===== src/rtl/dm_cache_ctrl.sv =====
// rtl/dm_cache_ctrl.sv - direct-mapped cache sequencer (write-through, read-allocate)
// Optional DM_CACHE_STATS_EN adds saturating hit_cnt/miss_cnt outputs.
module dm_cache_ctrl #(
    parameter int INDEX_LEN   = 8,
    parameter int TAG_LEN     = 8,
    parameter int NUM_CACHE_L = 2 ** INDEX_LEN,
    parameter int DATA_W      = 32
) (
    input  logic                         clk,
    input  logic                         resetn,
    input  logic                         cpu_req,
    input  logic                         cpu_we,
    input  logic [TAG_LEN+INDEX_LEN-1:0] cpu_addr,
    input  logic [DATA_W-1:0]            cpu_wdata,
    output logic                         cpu_ready,
    output logic                         cpu_rvalid,
    output logic [DATA_W-1:0]            cpu_rdata,
    output logic                         cpu_wdone,
    output logic                         tag_write,
    output logic [INDEX_LEN-1:0]         tag_index,
    output logic [TAG_LEN-1:0]           tag_wdata,
    input  logic [TAG_LEN-1:0]           tag_rdata,
    output logic                         dat_write,
    output logic [INDEX_LEN-1:0]         dat_index,
    output logic [DATA_W-1:0]            dat_wdata,
    input  logic [DATA_W-1:0]            dat_rdata,
    output logic                         mem_req,
    output logic                         mem_we,
    output logic [TAG_LEN+INDEX_LEN-1:0] mem_addr,
    output logic [DATA_W-1:0]            mem_wdata,
    input  logic                         mem_ack,
    input  logic [DATA_W-1:0]            mem_rdata
`ifdef DM_CACHE_STATS_EN
    ,
    output logic [31:0]                  hit_cnt,
    output logic [31:0]                  miss_cnt
`endif
);

    localparam logic [2:0] IDLE    = 3'd0;
    localparam logic [2:0] LOOKUP  = 3'd1;
    localparam logic [2:0] RD_MISS = 3'd2;
    localparam logic [2:0] FILL    = 3'd3;
    localparam logic [2:0] WR_THRU = 3'd4;

    logic [2:0]                   state;
    logic                         run;
    logic [TAG_LEN+INDEX_LEN-1:0] lat_addr;
    logic                         lat_we;
    logic [DATA_W-1:0]            lat_wdata;
    logic [DATA_W-1:0]            fill_data;
    logic [NUM_CACHE_L-1:0]       valid;
    logic [INDEX_LEN-1:0]         lat_idx;
    logic [TAG_LEN-1:0]           lat_tag;
    logic                         hit;

    assign lat_idx = lat_addr[INDEX_LEN-1:0];
    assign lat_tag = lat_addr[TAG_LEN+INDEX_LEN-1:INDEX_LEN];
    assign hit     = valid[lat_idx] && (tag_rdata == lat_tag);

    // run keeps every output at 0 through the first edge after reset release
    always_ff @(posedge clk) begin
        if (!resetn) begin
            state     <= IDLE;
            run       <= 1'b0;
            valid     <= '0;
            lat_addr  <= '0;
            lat_we    <= 1'b0;
            lat_wdata <= '0;
            fill_data <= '0;
        end else begin
            run <= 1'b1;
            case (state)
                IDLE: begin
                    if (cpu_req && run) begin
                        lat_addr  <= cpu_addr;
                        lat_we    <= cpu_we;
                        lat_wdata <= cpu_wdata;
                        state     <= LOOKUP;
                    end
                end
                LOOKUP: begin
                    if (lat_we)
                        state <= WR_THRU;
                    else if (hit)
                        state <= IDLE;
                    else
                        state <= RD_MISS;
                end
                RD_MISS: begin
                    if (mem_ack) begin
                        fill_data <= mem_rdata;
                        state     <= FILL;
                    end
                end
                FILL: begin
                    valid[lat_idx] <= 1'b1;
                    state          <= IDLE;
                end
                WR_THRU: begin
                    if (mem_ack)
                        state <= IDLE;
                end
                default: state <= IDLE;
            endcase
        end
    end

    always_comb begin
        cpu_ready  = 1'b0;
        cpu_rvalid = 1'b0;
        cpu_rdata  = '0;
        cpu_wdone  = 1'b0;
        tag_write  = 1'b0;
        tag_index  = lat_idx;
        tag_wdata  = '0;
        dat_write  = 1'b0;
        dat_index  = lat_idx;
        dat_wdata  = '0;
        mem_req    = 1'b0;
        mem_we     = 1'b0;
        mem_addr   = '0;
        mem_wdata  = '0;
        case (state)
            IDLE: begin
                // arrays read the incoming index so LOOKUP sees tag/data next cycle
                cpu_ready = run;
                tag_index = run ? cpu_addr[INDEX_LEN-1:0] : '0;
                dat_index = run ? cpu_addr[INDEX_LEN-1:0] : '0;
            end
            LOOKUP: begin
                if (hit && !lat_we) begin
                    cpu_rvalid = 1'b1;
                    cpu_rdata  = dat_rdata;
                end
                if (hit && lat_we) begin
                    dat_write = 1'b1;
                    dat_wdata = lat_wdata;
                end
            end
            RD_MISS: begin
                mem_req  = 1'b1;
                mem_addr = lat_addr;
            end
            FILL: begin
                tag_write  = 1'b1;
                tag_wdata  = lat_tag;
                dat_write  = 1'b1;
                dat_wdata  = fill_data;
                cpu_rvalid = 1'b1;
                cpu_rdata  = fill_data;
            end
            WR_THRU: begin
                mem_req   = 1'b1;
                mem_we    = 1'b1;
                mem_addr  = lat_addr;
                mem_wdata = lat_wdata;
                cpu_wdone = mem_ack;
            end
            default: ;
        endcase
    end

`ifdef DM_CACHE_STATS_EN
    always_ff @(posedge clk) begin
        if (!resetn) begin
            hit_cnt  <= '0;
            miss_cnt <= '0;
        end else if (state == LOOKUP) begin
            if (hit) begin
                if (hit_cnt != 32'hFFFF_FFFF)
                    hit_cnt <= hit_cnt + 32'd1;
            end else if (miss_cnt != 32'hFFFF_FFFF) begin
                miss_cnt <= miss_cnt + 32'd1;
            end
        end
    end
`endif

endmodule


===== config.mk =====
export PLATFORM = ihp-sg13g2
export DESIGN_NAME = dm_cache_ctrl
export DESIGN_NICKNAME = d
export VERILOG_FILES = /design/src/rtl/dm_cache_ctrl.sv
export SDC_FILE = /design/constraint.sdc
export NUM_CORES = 1
export LEC_CHECK = 0
export BUFFER_PORTS_ARGS = -buffer_cell sg13g2_buf_2
export CAP_MARGIN = 5
export CORE_UTILIZATION = 40
export DETAILED_ROUTE_END_ITERATION = 10
export GPL_TIMING_DRIVEN = 1
export PLACE_DENSITY_LB_ADDON = 0.25
export SLEW_MARGIN = 30
export SYNTH_ARGS = -nofsm -noshare
export SYNTH_HDL_FRONTEND = slang
export SYNTH_SLANG_ARGS = --single-unit

===== constraint.sdc =====
create_clock -name clk -period 3.2 [get_ports clk]
set_input_delay 0.16 -clock clk [delete_from_list [all_inputs] [get_ports clk]]
set_output_delay 0.16 -clock clk [all_outputs]
set_load 0.005 [all_outputs]

After elaboration in Yosys (flattened, before gate mapping)
Index checks and enable logic that the tools add are counted.
Storage, ports and cells
  register bits after elaboration: 341
  latch bits: 0
  RAM bits: 0
  bits in read-only memories: 0
  input bits: 125
  output and inout port bits: 143
  logic and storage cells: 58
  memories: 0
Cells by class
  add/subtract/negate cells: 0
  $mul: 0
  div/mod/pow operators: 0
  order comparisons: 2
  equal/unequal tests: 8
  shift operators: 0
  multiplexer cells: 29
  bitwise logic cells: 1
  reductions and logical operators: 11
Operators with widths (number)
  $or 256x256->256: 1
  $pmux 32 s2: 2
  $mux 32: 3
  $mux 8: 3
  $mux 16: 1
  $mux 3: 4
  $pmux 3 s4: 1
  $mux 1: 10
  $lt 8x9->1 const B: 1
  $bmux 1 s8: 1
  $demux 1 s8: 1
  $eq 8x8->1: 1
  $ge 8x1->1 const B: 1
  $eq 3x2->1 const B: 2
  $ne 2x2->1 const B: 3
  $logic_and 1x1->1: 5
  $pmux 1 s2: 2
  $reduce_and 2->1: 2
  $eq 3x1->1 const B: 1
  $eq 3x3->1 const B: 1
  $logic_not 3->1: 1
  $reduce_and 3->1: 1
  $mux 2: 1
  $reduce_or 2->1: 1
  $logic_not 1->1: 1

Depth between registers and ports, before layout
Gate-level depths: netlist of the first run.
  depth after elaboration: 6
  mapped depth: 13
  depth with buffers taken out: 8

Worst setup path after synthesis of the first run
Ideal clock, no wire load.
  path type: register -> output
  start: register lat_addr[0]
  end: output cpu_rdata[0]
  arrival time: 1.529 ns
  required time: 3.040 ns
  path slack: 1.511 ns
  cell stages (with the launch flop): 12
  path buffers: 4
  cell sequence: dfrbpq_1 buf_16 buf_4 mux4_1 a21o_1 a22oi_1 and4_1 nand4_1 a21oi_1 buf_8 buf_16 o21ai_1
On the way
  cells in the longest elaborated chain, start to end: 6
RTL lines
  start, declared: RTL line 48  | logic [TAG_LEN+INDEX_LEN-1:0] lat_addr;
  start signal, assigned: RTL line 76  | lat_addr <= cpu_addr;
  $bmux 1 s8: RTL line 59  | assign hit = valid[lat_idx] && (tag_rdata == lat_tag);
  $mux 1 (not written as such): RTL line 59
  $logic_and 1x1->1: RTL line 59
  $logic_and 1x1->1: RTL line 132  | if (hit && !lat_we) begin
  $mux 32: RTL line 132
  $pmux 32 s2: RTL line 124  | case (state)
  end, declared: RTL line 17  | output logic [DATA_W-1:0] cpu_rdata,
No other way between the ends. The select of a mux whose other input is x is not followed.

Final worst setup path of the first run
  start: register lat_addr[0]
  end: output cpu_rdata[24]
The elaborated chain is that of the path after synthesis.

==> results of run 1 <==
## cells in the final DEF (no fill, tap or decap), types with 2 or more instances in the layout
cell type  Yosys  routed
buf_16        12      57
tiehi          1     341
o21ai_1      131     131
nor2_2         4       4
and3_1         3       3
and2_1       124     124
buf_1        114     206
nand3_1       21      21
or2_1          2       2
xnor2_1        9       9
nor2_1        50      50
dfrbpq_1     341     341
mux4_1        40      40
nor2b_1      271     271
a22oi_1       14      14
a221oi_1       8       8
buf_4         28       4
inv_1         38      38
nand4_1        9       9
buf_2         38     281
nor4_1         7       7
a21o_1         2       2
nand2b_1      33      33
mux2_1        80      80
nor3_1        46      46
nand3b_1       4       4
nand2_1      130     130
a21oi_1      265     265
buf_8         14       3
## cell families (layout without fill, tap and decap cells)
family                 count (synthesis)  count (layout)  synth area share
AO/OA/AOI/OAI                        420             420             0.119
XOR/XNOR                               9               9           0.00401
buffers and inverters                245             590            0.0819
flip-flops                           341             341             0.513
multiplexers                         120             120            0.0914
other                                  1             341          0.000223
AND/OR/NAND/NOR                      708             708             0.190
## worst max path at each step
stage | endpoint | start | slack [ns]
4_1_cts | dat_wdata[24] | lat_addr[0]$_SDFFE_PN0P_ | 0.18
3_3_place_gp | dat_wdata[24] | lat_addr[0]$_SDFFE_PN0P_ | 0.55
2_1_floorplan | cpu_rdata[0] | lat_addr[0]$_SDFFE_PN0P_ | 1.51
5_1_grt | cpu_rdata[24] | lat_addr[0]$_SDFFE_PN0P_ | 0.02
3_5_place_dp | dat_wdata[24] | lat_addr[0]$_SDFFE_PN0P_ | 0.53
6_report | cpu_rdata[24] | lat_addr[0]$_SDFFE_PN0P_ | 0.23
## power by group through the flow
| stage | clock network [W] | logic [W] | registers [W] |
|---|---|---|---|
| floorplan | 0 | 0.000439 | 0.00589 |
| global placement | 0 | 0.000584 | 0.00589 |
| detailed placement | 0 | 0.000585 | 0.00590 |
| CTS | 0.00396 | 0.000588 | 0.00585 |
| global route | 0.00413 | 0.000646 | 0.00585 |
| finish | 0.00394 | 0.000596 | 0.00585 |
## worst max-delay path: stages, from the launching register on
cell	delay, ns
dfrbpq_1	0.28
buf_1	0.36
mux4_1	0.26
nor2b_1	0.10
a21oi_1	0.05
mux4_1	0.22
a221oi_1	0.34
and2_1	0.19
a21oi_1	0.06
buf_1	0.21
buf_1	0.19
o21ai_1	0.15
buf_2	0.12
## synth_stat cells (7+ instances only)
cell	count	share of area
nor4_1	7	0.0023
mux2_1	80	0.045
a21oi_1	265	0.074
nand3_1	21	0.0059
inv_1	38	0.0064
nand4_1	9	0.0030
and2_1	124	0.035
nand2b_1	33	0.0092
nor3_1	46	0.013
buf_16	12	0.017
xnor2_1	9	0.0040
nand2_1	130	0.029
buf_4	28	0.012
buf_2	38	0.011
a221oi_1	8	0.0036
buf_1	114	0.025
dfrbpq_1	341	0.51
nor2_1	50	0.011
nor2b_1	271	0.076
buf_8	14	0.010
a22oi_1	14	0.0047
mux4_1	40	0.047
o21ai_1	131	0.037
## registers in the layout (all words and copies together), names as in the netlist
register,cells
run,1
state,3
fill_data,32
lat_wdata,32
lat_addr,16
valid,256
lat_we,1
## area by class of cell
cell class	instances	area [sq um]
Fill cell	4706	41400
Tie cell	341	2470
Multi-Input combinational cell	1257	13200
Inverter	39	214
Sequential cell	341	16700
Timing Repair Buffer	493	4150
Clock buffer	58	2610
## layer usage
metal | vias to the layer above | global-route usage | part of all wire
Metal1 | 7508 | - | -
Metal2 | 6923 | 0.233 | 0.51
Metal3 | 293 | 0.165 | 0.47
Metal4 | 4 | 0.000541 | 0.021
Metal5 | - | 0 | 0.00014
## metrics by stage
step / utilization / setup WS (ns) / hold slack [ns]
CTS: 0.487 / 0.177 / 0.0621
global route: 0.487 / 0.0222 / 0.0578
floorplan: - / 1.51 / 0.192
detailed placement: 0.455 / 0.528 / 0.273
finish: 0.487 / 0.234 / 0.115
global placement: 0.455 / 0.551 / 0.268
==> results by group, run 1 <==
Status
  – Status: finished, final reports clean

Clock network
  – Hold_buf cts: 0
  – CTS tree: built
  – Number of buffers created by CTS: 52
  – Clock slew at reported path FFs: 0.03 ns
  – CTS-repair resized insts: 0
  – CTS HTree Levels: 3
  – Clock Tree Root: buf_16
  – Clock Latency Late Sink: 0.28 ns
  – Clock buffer depth: 3
  – Post CTS Setup Buffer Count: 0
  – Clock tree sinks: 341

Drt
  – Metal4 wire len: 1670 microns
  – Post-route DRC: 0
  – Routed Antenna Nets: 0
  – Routed vias: 14728
  – Vias per cell: 5.82
  – Routed wl Metal3: 36800 microns
  – Routed WL per cell: 31.2 microns
  – DR iter-0 viols: 811
  – Metal2 Routed Length: 40400 microns
  – WL final: 78900 microns
  – Pre-Repair DR Iteration Count: 5

Global route
  – First-pass GRT wire length: 115000 microns
  – Initial antenna violation count: 1
  – Largest net degree at the start of global routing: 9
  – Total gr overflow: 0
  – Number of global-route vias before repair: 15124
  – Overall routing resource usage: 0.0982

STA
  – Clock skew: 0.0101 ns
  – Fmax: 337 MHz
  – Max-fanout violation count: 0
  – Fin. Hold Viols: 0
  – Slew @ Worst Pin: 0.820 ns
  – Final setup fails: 0
  – Total negative slack: 0 ns
  – RSZ-0062 raised after global routing: false
  – Slew Limit Fails: 0
  – Relative slew slack: 0.673
  – Final Cycle Share: 0.927
  – Post-route minimum period: 2.97 ns

Setup path
  – Startpoint class of the critical path: flop
  – RR Endpoint: valid[164]$_SDFFE_PN0P_
  – Reg2Reg Setup Slack: 0.98 ns
  – Critical path data arrival time: 2.81 ns
  – Crit path required time: 3.04 ns
  – FF-to-FF Start: state[0]$_SDFFE_PN0P_
  – Crit path kind: reg2out
  – Worst setup EP type: output pin
  – R2R cell count: 9
  – Max FO, Critical Path: 8

Finish
  – Area grow syn2layout: 20.8%
  – Fraction of layout cells with a size suffix above 1: 0.139
  – Design area: 39300 sq um
  – Post-layout nets: 2650
  – Final std cells w/o fill: 2529
  – Diodes inserted: 0

Power and ir drop
  – Leak: 2790 nW
  – Sw Pwr: 0.00165 W
  – Switching part of the total: 0.159
  – Pwr dens: 264 nW/um^2
  – Register share of total power: 0.563
  – Int Pwr: 0.00873 W
  – Clock group share of total power: 0.379
  – Logic pwr share: 0.057
  – VDD IR max: 6.82 mV
  – Tot Pwr: 0.0104 W

Worst hold path
  – Hold Path Class: in2reg
  – WHS Path Cells: 4
  – Hold Startpoint: cpu_wdata[30]
  – Endpoint, Worst Hold: lat_wdata[30]$_SDFFE_PN0P_

Synth
  – Mapped Cells: 1844
  – Ys Warns: 1
  – Primary FF master, synth: dfrbpq_1
  – Distinct cells, synth: 34
  – FF+latch count, synth: 341
  – Mapped Avg Cell Area: 17.7 sq um
  – Netlist Area Pre-Place: 32500 sq um
  – Register area share after synthesis: 0.513

Placed design
  – IO Port Bufs: 267
  – Placed cell areas: 36700 sq um
  – RD Place Congestion: 0.503
  – Final HPWL DP: 62400 microns
  – Dpl cells: 2470

Floorplanning
  – CORE AREA: 80700 sq um
  – # rows: 75
  – Tap cells: 0
  – Initial core utilization: 0.403
  – Die X: 320 microns
  – Die height: 320 microns
  – Full die area: 103000 sq um
  – IO Pins: 268

Run
  – Max-Cap Viols: 0
No activity file was read; power rests on OpenSTA's default activity.
==> run 2, diff against run 1 <==
Settings changed: CORE_ASPECT_RATIO set to 2.
==> run 2 against run 1 <==
  * Sequential cell count unchanged
  * First-iteration DRC count is 53% higher
  * Global-route usage rose by 0.82 points
  * Sequential power about the same
  * Clock skew down 0.0025 ns
  * Design area up 0.14%
  * Worst hold slack gained 0.0037 ns
  * Utilization rose by 0.14 points
  * Clock-buffer cell count is the same
  * Critical path depth grew 2
  * Total power about the same
  * Highest routed layer unchanged
  * Maximum frequency shrank 0.87%
==> results by group, run 2 (synthesis gave the netlist of run 1 again) <==
Drt
  – Pre-Repair DR Iteration Count: 5
  – Post-route DRC: 0
  – Vias per cell: 6.17
  – Routed vias: 15638
  – Routed WL per cell: 34.0 microns
  – Routed Antenna Nets: 0
  – DR iter-0 viols: 1237
  – WL final: 86200 microns

Global route
  – Total gr overflow: 0
  – Initial antenna violation count: 0
  – Overall routing resource usage: 0.106
  – Number of global-route vias before repair: 15208
  – Largest net degree at the start of global routing: 9
  – First-pass GRT wire length: 123000 microns

STA
  – Fmax: 334 MHz
  – Post-route minimum period: 2.99 ns
  – Slew Limit Fails: 0
  – Relative slew slack: 0.762
  – Final setup fails: 0
  – RSZ-0062 raised after global routing: false
  – Total negative slack: 0 ns
  – Final worst-path setup slack: 0.208 ns
  – Clock skew: 0.00761 ns
  – Slew @ Worst Pin: 0.597 ns
  – Max-fanout violation count: 0
  – Final Cycle Share: 0.935
  – Fin. Hold Viols: 0

Setup path
  – Crit-path cells: buf_4, buf_1, buf_1, mux2_1, nor2_1, a221oi_1, a221oi_1, nand4_1, a21oi_2, buf_8, buf_1, buf_1, o21ai_1, buf_2
  – Crit path required time: 3.04 ns
  – Max FO, Critical Path: 8
  – CP most frequent cell: buf_1
  – Critical path data arrival time: 2.83 ns
  – Worst setup EP type: output pin
  – CP max-delay cell: a21oi_2
  – Worst path max stage delay: 0.27 ns
  – Crit path max-delay family: buffers and inverters
  – Crit path kind: reg2out
  – Startpoint class of the critical path: flop
  – Worst path buffer plus inverter count: 7

Finish
  – Most frequent cells in the layout: dfrbpq_1 (341), tiehi (341), buf_2 (280)
  – Diodes inserted: 0
  – Max reg flops: 256
  – Most flop-heavy register: valid
  – Post-layout nets: 2656
  – Area grow syn2layout: 21.0%
  – Fraction of layout cells with a size suffix above 1: 0.139
  – Largest regs: valid (256), fill_data (32), lat_wdata (32)
  – Post-layout util: 0.489

Worst hold path
  – Hold Path Class: in2reg

Run
  – Max-Cap Viols: 0

Clock network
  – Clock buffer depth: 3
  – Clock Tree Root: buf_16
  – CTS tree: built
  – Clock slew at reported path FFs: 0.03 ns
  – CTS HTree Levels: 3
  – Number of buffers created by CTS: 52
  – Clock tree sinks: 341
  – Hold_buf cts: 0
  – Clock Latency Late Sink: 0.28 ns

Power and ir drop
  – VDD IR max: 4.26 mV
  – Leak: 2780 nW
  – Pwr dens: 264 nW/um^2

Floorplanning
  – Full die area: 104000 sq um
  – Die height: 438 microns
  – IO Pins: 268
  – Initial core utilization: 0.404
  – Tap cells: 0
  – # rows: 106
  – Die X: 237 microns
  – CORE AREA: 80600 sq um

Status
  – Status: finished, final reports clean

Placed design
  – RD Place Congestion: 0.507
  – IO Port Bufs: 267
  – Final HPWL DP: 71000 microns
  – Post-place setup slack: 0.348 ns
run 2: what timing repair did:
item | 4_1_cts | 5_1_grt
hold endpoints to repair | 0 | 0
setup endpoints to repair | 0 | 17
resized for setup | 0 | 1
setup buffers | 0 | 1
run 2: per-stage QoR:
stage / total power, W / hold WS, ns / cells / area (sq um)
after floorplan: 0.00632 / 0.192 / 2184 / 35000
after global placement: 0.00649 / 0.268 / 2474 / 36700
after detailed placement: 0.00649 / 0.273 / 2476 / 36700
after CTS: 0.0104 / 0.0700 / 2534 / 39300
after global routing: 0.0106 / 0.0604 / 2535 / 39400
final: 0.0104 / 0.118 / 2535 / 39400
run 2: path summary, 6_finish.rpt:
path	from	to	slack [ns]	cells after the start
worst min register to register	valid[39]$_SDFFE_PN0P_	valid[39]$_SDFFE_PN0P_	0.28	2
worst min-delay path	cpu_wdata[17]	lat_wdata[17]$_SDFFE_PN0P_	0.12	4
worst max register to register	state[1]$_SDFFE_PN0P_	valid[108]$_SDFFE_PN0P_	0.95	9
worst max-delay path	lat_addr[1]$_SDFFE_PN0P_	cpu_rdata[30]	0.21	14
run 2: worst reg2reg max path: cells and delay by family (launching register included):
family,cells,stage delay [ns]
simple gates,4,0.77
flops,1,0.28
compound gates,1,0.13
buf+inv,4,0.94
run 2: power by group:
part	switching [W]	internal [W]
Sequential	0.0000220	0.00583
Combinational	0.000317	0.000286
Clock	0.00131	0.00261
Total	0.00165	0.00873
run 2: layout make-up:
class	count	area (sq um)
fill	4692	41200
sequential	341	16700
multi-input combinational	1257	13200
timing repair buffer	499	4200
clock buffer	58	2610
tie	341	2470
inverter	39	214
run 2: per-layer routing:
layer / vias to the layer above / GRT usage / wire length (microns)
Metal3: 668 / 0.134 / 32200
Metal4: 6 / 0.0166 / 7360
Metal5: - / 0 / 35
Metal2: 7422 / 0.291 / 46600
Metal1: 7542 / - / -
